--- src/rtl/cpu_phase_pkg.sv ---
// -----------------------------------------------------------------------------
// cpu_phase_pkg
//   Shared definitions for the receive-side phase checker:
//     - phase index constants (PH_FETCH..PH_WB = 0..4, PH_IDLE = 5)
//     - checker FSM state enum (SEARCH, LOCKED, FAULT)
//     - error cause codes (ERR_NONE, ERR_MULTI, ERR_ORDER, ERR_MISS)
//     - next_exp(): advance the expected-phase index around the 6-slot frame
// -----------------------------------------------------------------------------
package cpu_phase_pkg;

  localparam logic [2:0] PH_FETCH  = 3'd0;
  localparam logic [2:0] PH_DECODE = 3'd1;
  localparam logic [2:0] PH_EXEC   = 3'd2;
  localparam logic [2:0] PH_MEM    = 3'd3;
  localparam logic [2:0] PH_WB     = 3'd4;
  localparam logic [2:0] PH_IDLE   = 3'd5;

  typedef enum logic [1:0] {
    SEARCH = 2'd0,
    LOCKED = 2'd1,
    FAULT  = 2'd2
  } state_e;

  localparam logic [1:0] ERR_NONE  = 2'b00;
  localparam logic [1:0] ERR_MULTI = 2'b01;
  localparam logic [1:0] ERR_ORDER = 2'b10;
  localparam logic [1:0] ERR_MISS  = 2'b11;

  // The frame is F, D, E, M, W, idle; after the idle slot it wraps to fetch.
  function automatic logic [2:0] next_exp(input logic [2:0] cur);
    logic [2:0] nxt;
    if (cur >= PH_IDLE) begin
      nxt = PH_FETCH;
    end else begin
      nxt = cur + 3'd1;
    end
    return nxt;
  endfunction

endpackage

--- src/rtl/phase_encoder.sv ---
// -----------------------------------------------------------------------------
// phase_encoder
//   Combinational decode of the five phase strobes into a phase index.
//   Ports:
//     strobes_i [4:0] : {writeback, memory, execute, decode, fetch}
//     idx_o     [2:0] : index of the lowest set strobe, PH_IDLE when none set
//     none_o          : no strobe set
//     multi_o         : more than one strobe set (illegal encoding)
// -----------------------------------------------------------------------------
module phase_encoder
  import cpu_phase_pkg::*;
(
  input  logic [4:0] strobes_i,
  output logic [2:0] idx_o,
  output logic       none_o,
  output logic       multi_o
);

  always_comb begin
    idx_o = PH_IDLE;
    // Descending scan so the lowest set bit wins; idx_o is only meaningful
    // to the caller when multi_o is low.
    for (int i = 4; i >= 0; i--) begin
      if (strobes_i[i]) begin
        idx_o = 3'(i);
      end
    end
  end

  assign none_o  = (strobes_i == 5'b00000);
  // Clearing the lowest set bit leaves something only if two or more were set.
  assign multi_o = ((strobes_i & (strobes_i - 5'd1)) != 5'b00000);

endmodule

--- config.mk ---
export PLATFORM = asap7
export DESIGN_NAME = phase_encoder
export DESIGN_NICKNAME = d
export VERILOG_FILES = /design/src/rtl/cpu_phase_pkg.sv /design/src/rtl/phase_encoder.sv
export SDC_FILE = /design/constraint.sdc
export NUM_CORES = 1
export LEC_CHECK = 0
export BUFFER_PORTS_ARGS = -buffer_cell BUFx2_ASAP7_75t_R
export CAP_MARGIN = 20
export CORE_AREA = 0.8 0.8 4.9 5.1
export CORNER = BC
export DETAILED_ROUTE_END_ITERATION = 6
export DIE_AREA = 0 0 5.7 5.9
export PLACE_DENSITY = 0.3
export SLEW_MARGIN = 10
export SYNTH_ARGS = -nofsm -noshare
export SYNTH_HDL_FRONTEND = slang
export SYNTH_SLANG_ARGS = --single-unit
--- constraint.sdc ---
# times in ps, capacitances in fF
create_clock -name vclk -period 150
set_clock_uncertainty 10 [all_clocks]
set_input_delay 15 -clock vclk [all_inputs]
set_output_delay 15 -clock vclk [all_outputs]
set_load 5 [all_outputs]
==> results of run 1 <==
==> cells by family after synthesis <==
family	Yosys count
AOI/OAI and AO/OA	5
adders and majority gates	1
buffers and inverters	4
and+or+nand+nor	3
==> power groups by stage <==
stage          registers, uW  clock network (uW)  logic (uW)
4_1_cts                    0                   0        19.8
3_5_place_dp               0                   0        19.7
6_report                   0                   0        19.6
2_1_floorplan              0                   0        10.9
5_1_grt                    0                   0        20.5
3_3_place_gp               0                   0        19.8
==> area by class of cell <==
cell class                 instances  area [um2]
fill                              88        13.6
inverter                           4       0.175
timing repair buffer              10       0.729
multi-input combinational          9       0.991
tap                               30       0.875
==> worst min-delay path: stages <==
cell	delay, ps
BUFx2	13
NOR2x1	8
BUFx2	18
==> worst max-delay path by stage <==
stage | start | cells past startpoint | to | slack, ps
after CTS | strobes_i[0] | 5 | multi_o | 18
after global routing | strobes_i[0] | 5 | multi_o | 15
after floorplan | strobes_i[0] | 3 | multi_o | 51
final | strobes_i[0] | 5 | multi_o | 18
after global placement | strobes_i[0] | 5 | multi_o | 17
after detailed placement | strobes_i[0] | 5 | multi_o | 18
==> routing by layer <==
metal  wire [um]  GRT usage (%)  vias to the layer above
M7             0              0                        -
M6             0              0                        0
M5             1          0.394                        0
M4             4          0.246                        3
M3            13           2.17                       10
M2            18           3.43                       86
M1             -              -                       66
==> through the flow <==
step	cell area, um2	setup WS [ps]	util (%)	instances
2_1_floorplan	1.17	51.1	-	13
4_1_cts	2.77	18.0	16.9	53
3_3_place_gp	2.77	17.2	16.9	53
6_report	2.77	18.0	16.9	53
5_1_grt	2.77	15.2	16.9	53
3_5_place_dp	2.77	18.4	16.9	53
==> placed cells by master, fill, tap and decap left out <==
master / instances
AO21x1: 1
AOI21x1: 1
OR3x1: 1
MAJx2: 1
NOR2x1: 1
INVx1: 4
OR4x2: 1
OA21x2: 1
OA22x2: 1
OA211x2: 1
BUFx2: 10
==> metrics.md, run 1 <==
| Metric | Value |
|---|---|
| Status | finished clean |
| Start point of the worst hold path | strobes_i[4] |
| CLK BUF | 0 |
| Initial DRT Pass Iterations | 1 |
| Synth area leader | INVx1 |
| WHS Endpoint | none_o |
| Gr usage total | approximately 1.3% |
| Setup TNS | 0 ps |
| Sw Share | 54.4% |
| Drt drc | 0 |
| Most frequent CP cell | BUFx2 |
| Vias in the first global route | 150 |
| Worst-margin pin slew | 19.5 ps |
| DRT antenna net count | 0 |
| Xor and xnor fraction of the mapped netlist area | 0% |
| Top cells by area, synth | INVx1 15%, OA22x2 13%, MAJx2 11%, AOI21x1 10%, OA211x2 10% |
| Leak | 0.00122 uW |
| Critical-path top delay cell | OR3x1 |
| CP max stage delay | 24 ps |
| Complex-gate fraction of the synthesized area | 48.7% |
| Final number of max-transition violations | 0 |
| Die height | 5.90 um |
| Layout Nets | 30 |
| DR vias | 165 |
| Critical Path AT | ~110 ps |
| Count of different cell masters after synthesis | 10 |
| # IOs | 10 |
| Pin count of the biggest net entering global routing | 6 |
| Post-synthesis cell count | 13 |
| DR vias/cell | 3.11 |
| Die area | between 30 and 40 um2 |
| CP Max Fanout | 5 |
| Routed wire per std cell | 0.717 um |
| WHS | around 60 ps |
| Int Power | approximately 9.0 uW |
| N_diodes | 0 |
| Post-Route WL | roughly 38 um |
| Critical Path Source Type | input pin |
| CP Data Required Time | 125 ps |
| Pwr per Cell Area | 7090 nW/um2 |
| Post-CTS setup buffers | 0 |
| Top-count cell post-synth | INVx1 |
| CP Capture Type | primary output |
| CP top delay family | buffers and inverters |
| Post-synthesis adder-cell area fraction | 11.2% |
| Post-CTS sizing | 0 |
| Unrepaired setup endpoints after global routing | no |
| Period Utilization, post-route | 88.0% |
| Hold depth | 3 |
| Layout cell share with drive strength beyond 1 | 65.2% |
| Die span in x | about 5.7 um |
| Row cnt | 15 |
| Hold Buf Count CTS | 0 |
| Pwr Total | 19.6 uW |
| Peak VDD IR | 0.000768 V |
| Register area share after synthesis | 0% |
| NetSw | approximately 11 uW |
| Mean Syn Cell Area | 0.0897 um2 |
| Synth-to-Final Area Change | 138% |
| Simple-gate share of the synthesized area | between 20% and 30% |
| Final count of negative-setup-slack endpoints | 0 |
| Max Fclk | 7580 MHz |
| Final Hold Fails | 0 |
| Initial drt markers | 0 |
| Clk pwr share | 0% |
| PortBufs | 10 |
| Gr ovfl total | 0 |
| Core area | 16.4 um2 |
| Final min period | 132 ps |
| CP Cell Sequence | BUFx2, OR3x1, OA21x2, OA22x2, BUFx2 |
| Routability cong. | 0.458 |
| Worst Hold Class | input pin to primary output |
| Mapped Area | 1.17 um2 |
| Syn Nets | 18 |
| Flip-flop and latch count | 0 |
| Path type of the worst setup path | input pin to primary output |
| Largest family of logic cells by synthesized area | compound AO/OA/AOI/OAI gates |
| Gate power share | 100.0% |
| Worst Path Buf+Inv | 2 |
| Starting density of the core | 7.11% |
| Synth top area share | about 15% |
| HPWL Detailed | 33.6 um |
| Sequential power share | 0% |
| Register area | 0 um2 |
| Rel. slew slack | 93.9% |
| First-pass GRT wire length | 61 um |
| Max cap viols | 0 |
| Syn. warnings | 1 |
Note: power is estimated with default switching activity, not from simulation.
==> run 2: changes to the inputs <==
--- a/config.mk
+++ b/config.mk
@@ -11,7 +11,6 @@
 export CORNER = BC
 export DETAILED_ROUTE_END_ITERATION = 6
 export DIE_AREA = 0 0 5.7 5.9
-export PLACE_DENSITY = 0.3
 export SLEW_MARGIN = 10
 export SYNTH_ARGS = -nofsm -noshare
 export SYNTH_HDL_FRONTEND = slang
==> metrics.md, run 2 (synthesized netlist as in run 1, its figures left out) <==
| Metric | Value |
|---|---|
| Filler cell count | 85 |
| Register area | 0 um2 |
| Final number of max-transition violations | 0 |
| Int Power | 8.96 uW |
| DR vias | ~150 |
| Die height | 5.90 um |
| Unrepaired setup endpoints after global routing | no |
| Final count of negative-setup-slack endpoints | 0 |
| DRT antenna net count | 0 |
| Peak VDD IR | 0.000468 V |
| CP Max Fanout | 5 |
| HPWL Detailed | 31.8 um |
| Initial drt markers | 0 |
| Worst-margin pin slew | 19.4 ps |
| Final min period | 132 ps |
| Start point of the worst hold path | strobes_i[4] |
| Core Util, Final | 16.9% |
| Layout Nets | 30 |
| Drt drc | 0 |
| Die area | roughly 34 um2 |
| Gate power share | 100.0% |
| Post-Route WL | around 33 um |
| CP max stage delay | between 20 and 25 ps |
| Post-CTS sizing | 0 |
| Max cap viols | 0 |
| Critical Path AT | ~110 ps |
| Worst Setup SP | strobes_i[0] |
| Critical Path Source Type | input pin |
| First-pass GRT wire length | 57 um |
| Most frequent cells in the layout | 10 x BUFx2, 4 x INVx1 |
| Max Fclk | 7600 MHz |
| Gr usage total | 1.27% |
| Period Utilization, post-route | 87.8% |
| Starting density of the core | approximately 7.1% |
| CP Capture Type | primary output |
| Setup TNS | 0 ps |
| Hold depth | 3 |
| Status | finished clean |
| Most common cell after layout, fill and taps aside | BUFx2 |
| Gr ovfl total | 0 |
| Layout cell share with drive strength beyond 1 | 65.2% |
| Vias in the first global route | 168 |
| Routed wire per std cell | 0.623 um |
| # IOs | 10 |
| Row cnt | 15 |
| Synth-to-Final Area Change | 138% |
| Flip-flop and latch count | 0 |
| Core area | 16.4 um2 |
| CP Data Required Time | 125 ps |
| Most frequent CP cell | BUFx2 |
| N_diodes | 0 |
| Clk pwr share | 0% |
| Final Hold Fails | 0 |
| WHS Endpoint | none_o |
| Pin count of the biggest net entering global routing | 6 |
| Initial DRT Pass Iterations | 1 |
| Routability cong. | roughly 0.46 |
| Post-CTS setup buffers | 0 |
| CLK BUF | 0 |
| PortBufs | 10 |
| DR vias/cell | ~2.9 |
| NetSw | 10.5 uW |
| Leak | 0.00122 uW |
| Worst Hold Class | input pin to primary output |
| Die span in x | 5.70 um |
| Sw Share | 54.1% |
| Pwr per Cell Area | 7040 nW/um2 |
| CP Cell Sequence | BUFx2, OR3x1, OA21x2, OA22x2, BUFx2 |
| Path type of the worst setup path | input pin to primary output |
| Rel. slew slack | approximately 94% |
| Sequential power share | 0% |
| Critical-path top delay cell | OR3x1 |
| Hold Buf Count CTS | 0 |
-- run 2: cell counts in the layout (fill, tap and decap cells not counted) --
Identical to the previous run, type by type.
-- run 2: how the worst max path moves through the flow --
stage | endpoint | cells past startpoint
final | multi_o | 5
after global routing | multi_o | 5
after CTS | multi_o | 5
after detailed placement | multi_o | 5
after global placement | multi_o | 5
after floorplan | multi_o | 3
-- run 2: critical path, delay by kind of cell --
family                 cells  cell delay (ps)
buffers and inverters      2               35
AOI/OAI and AO/OA          2               31
and+or+nand+nor            1               24
-- run 2: metal layers --
layer / GRT usage [%] / up-vias / routed length, um
M1: - / 66 / -
M2: 1.93 / 69 / 10
M3: 3.25 / 10 / 17
M4: 0.246 / 7 / 1
M5: 0.657 / 0 / 4
M6: 0 / 0 / 0
M7: 0 / - / 0
-- run 2: power groups by stage --
stage | Clock [uW] | Sequential [uW] | Combinational [uW]
3_3_place_gp | 0 | 0 | 19.7
3_5_place_dp | 0 | 0 | 19.7
2_1_floorplan | 0 | 0 | 10.9
4_1_cts | 0 | 0 | 19.8
6_report | 0 | 0 | 19.5
5_1_grt | 0 | 0 | 20.4
-- run 2: layout make-up --
class,count,area [um2],share of cell area (%)
inverters,4,0.175,6.32
multi-input cells,9,0.991,35.8
well taps,30,0.875,31.6
repair buffers,10,0.729,26.3
-- run 2: metrics by stage --
step / total power, uW / cells / setup WS [ps] / area, um2 / hold slack [ps]
after floorplan: 10.9 / 13 / 51.1 / 1.17 / 31.1
after global placement: 19.7 / 53 / 19.0 / 2.77 / 59.9
after detailed placement: 19.7 / 53 / 18.4 / 2.77 / 59.6
after CTS: 19.8 / 53 / 18.4 / 2.77 / 59.9
after global routing: 20.4 / 53 / 16.7 / 2.77 / 61.8
final: 19.5 / 53 / 18.4 / 2.77 / 59.5
==> run 3: changes to the inputs <==
--- a/config.mk
+++ b/config.mk
@@ -5,6 +5,7 @@
 export SDC_FILE = /design/constraint.sdc
 export NUM_CORES = 1
 export LEC_CHECK = 0
+export ABC_AREA = 1
 export BUFFER_PORTS_ARGS = -buffer_cell BUFx2_ASAP7_75t_R
 export CAP_MARGIN = 20
 export CORE_AREA = 0.8 0.8 4.9 5.1
@@ -15,3 +16,4 @@
 export SYNTH_ARGS = -nofsm -noshare
 export SYNTH_HDL_FRONTEND = slang
 export SYNTH_SLANG_ARGS = --single-unit
+export TNS_END_PERCENT = 100
==> metrics.md, run 3 <==
| Metric | Value |
|---|---|
| Status | finished clean |
| Critical-path top delay cell | BUFx2 |
| Worst Hold Class | input pin to primary output |
| M3 Routed Length | 18 um |
| Peak VDD IR | 0.000376 V |
| Final min period | 118 ps |
| Worst-margin pin slew | 21.3 ps |
| Initial DRT Pass Iterations | 1 |
| Post-CTS sizing | 0 |
| Max Fclk | 8450 MHz |
| Synth top area share | 23.6% |
| Setup TNS | 0 ps |
| Max cap viols | 0 |
| Gr usage total | 1.59% |
| Leak | 0.00178 uW |
| Routability cong. | 0.458 |
| CP Capture Type | primary output |
| HPWL Detailed | 37.7 um |
| Start point of the worst hold path | strobes_i[0] |
| Top cells by area, synth | NAND2x1 24%, NAND2x2 16%, NOR2x2 16%, INVx1 7.1%, AOI21x1 6.3% |
| Starting density of the core | 11.3% |
| CP max stage delay | 19 ps |
| Register area | 0 um2 |
| N_diodes | 0 |
| Path type of the worst setup path | input pin to primary output |
| Unrepaired setup endpoints after global routing | no |
| Row cnt | 15 |
| Initial drt markers | 0 |
| M4 wire len | 1 um |
| Hold Buf Count CTS | 0 |
| Top-count cell post-synth | NAND2x1 |
| Rel. slew slack | 93.3% |
| Post-Route WL | 36 um |
| Register area share after synthesis | 0% |
| Post-synthesis cell count | 20 |
| Layout Nets | 37 |
| Top cells by count, synth | 5 x NAND2x1, 3 x INVx1, 2 x INVx2, 2 x NAND2x2, 2 x NOR2x2 |
| Final number of max-transition violations | 0 |
| DRT antenna net count | 0 |
| Period Utilization, post-route | 78.9% |
| Count of different cell masters after synthesis | 11 |
| Post-CTS setup buffers | 0 |
| WHS Endpoint | idx_o[0] |
| Hold depth | 3 |
| DR vias/cell | 2.80 |
| Critical Path Source Type | input pin |
| CP Cell Sequence | BUFx2, NOR2x2, INVx1, OAI21x1, NAND2x2, BUFx2 |
| Syn Nets | 25 |
| Synth area leader | NAND2x1 |
| Mapped Area | 1.85 um2 |
| Drt drc | 0 |
| Highest Signal Layer | M5 |
| Filler cell count | 85 |
| Post-route M2 wirelength | about 9 um |
| PortBufs | 10 |
| Core area | 16.4 um2 |
| Synth-to-Final Area Change | 86.6% |
| Most frequent cells in the layout | 10 x BUFx2, 5 x NAND2x1, 3 x INVx1 |
| Most common cell after layout, fill and taps aside | BUFx2 |
| Vias in the first global route | roughly 190 |
| Syn. warnings | 1 |
| First-pass GRT wire length | 72 um |
| Die area | 33.6 um2 |
| Layout cell share with drive strength beyond 1 | 56.7% |
| CP Max Fanout | 5 |
| Critical Path AT | 93 ps |
| # IOs | 10 |
| Die height | 5.90 um |
| Area taken by multi-input logic gates | 1.60 um2 |
| CP top delay family | buffers and inverters |
| Flip-flop and latch count | 0 |
| Die span in x | 5.70 um |
| Most frequent CP cell | BUFx2 |
| Pin count of the biggest net entering global routing | 6 |
| CP Data Required Time | approximately 130 ps |
| Final Hold Fails | 0 |
| Mean Syn Cell Area | 0.0926 um2 |
| Pwr per Cell Area | 6950 nW/um2 |
| Final count of negative-setup-slack endpoints | 0 |
| Routed wire per std cell | about 0.60 um |
| Gr ovfl total | 0 |
| DR vias | 168 |
| CLK BUF | 0 |
| Worst Path Buf+Inv | 3 |
| WHS | 60.9 ps |
## run 3: stage by stage
stage	power, uW	std cells	utilization, %	worst slack (ps)	area [um2]
after CTS	24.4	60	21.1	30.9	3.46
after global routing	25.5	60	21.1	26.9	3.46
after detailed placement	24.4	60	21.1	31.0	3.46
after floorplan	14.8	20	-	67.3	1.85
after global placement	24.2	60	21.1	31.9	3.46
final	24.0	60	21.1	31.7	3.46
## run 3: final cells by class
type | count | area share, %
inverter | 5 | 7.17
multi-input combinational | 15 | 46.4
tap | 30 | 25.3
timing repair buffer | 10 | 21.1
## run 3: how the worst max path moves through the flow
stage | from | end | slack, ps | cells past startpoint
final | strobes_i[3] | multi_o | 32 | 6
after global routing | strobes_i[3] | multi_o | 27 | 6
after CTS | strobes_i[3] | multi_o | 31 | 6
after detailed placement | strobes_i[3] | multi_o | 31 | 6
after global placement | strobes_i[3] | multi_o | 32 | 6
after floorplan | strobes_i[3] | multi_o | 67 | 4
## run 3: cells by family (layout without fill, tap and decap cells)
| family | after synthesis | count (layout) | synth area share, % |
|---|---|---|---|
| compound gates | 3 | 3 | 17.3 |
| buf+inv | 5 | 15 | 13.4 |
| simple gates | 12 | 12 | 69.3 |
## run 3: report_power, final
group	total (uW)	internal [uW]	switching, uW
clock network	0	0	0
logic	24.0	8.69	15.3
registers	0	0	0
## run 3: routing by layer
metal	vias to the layer above	global-route usage, %
M1	79	-
M2	70	2.78
M3	10	3.45
M4	9	0.369
M5	0	1.18
M6	0	0
M7	-	0
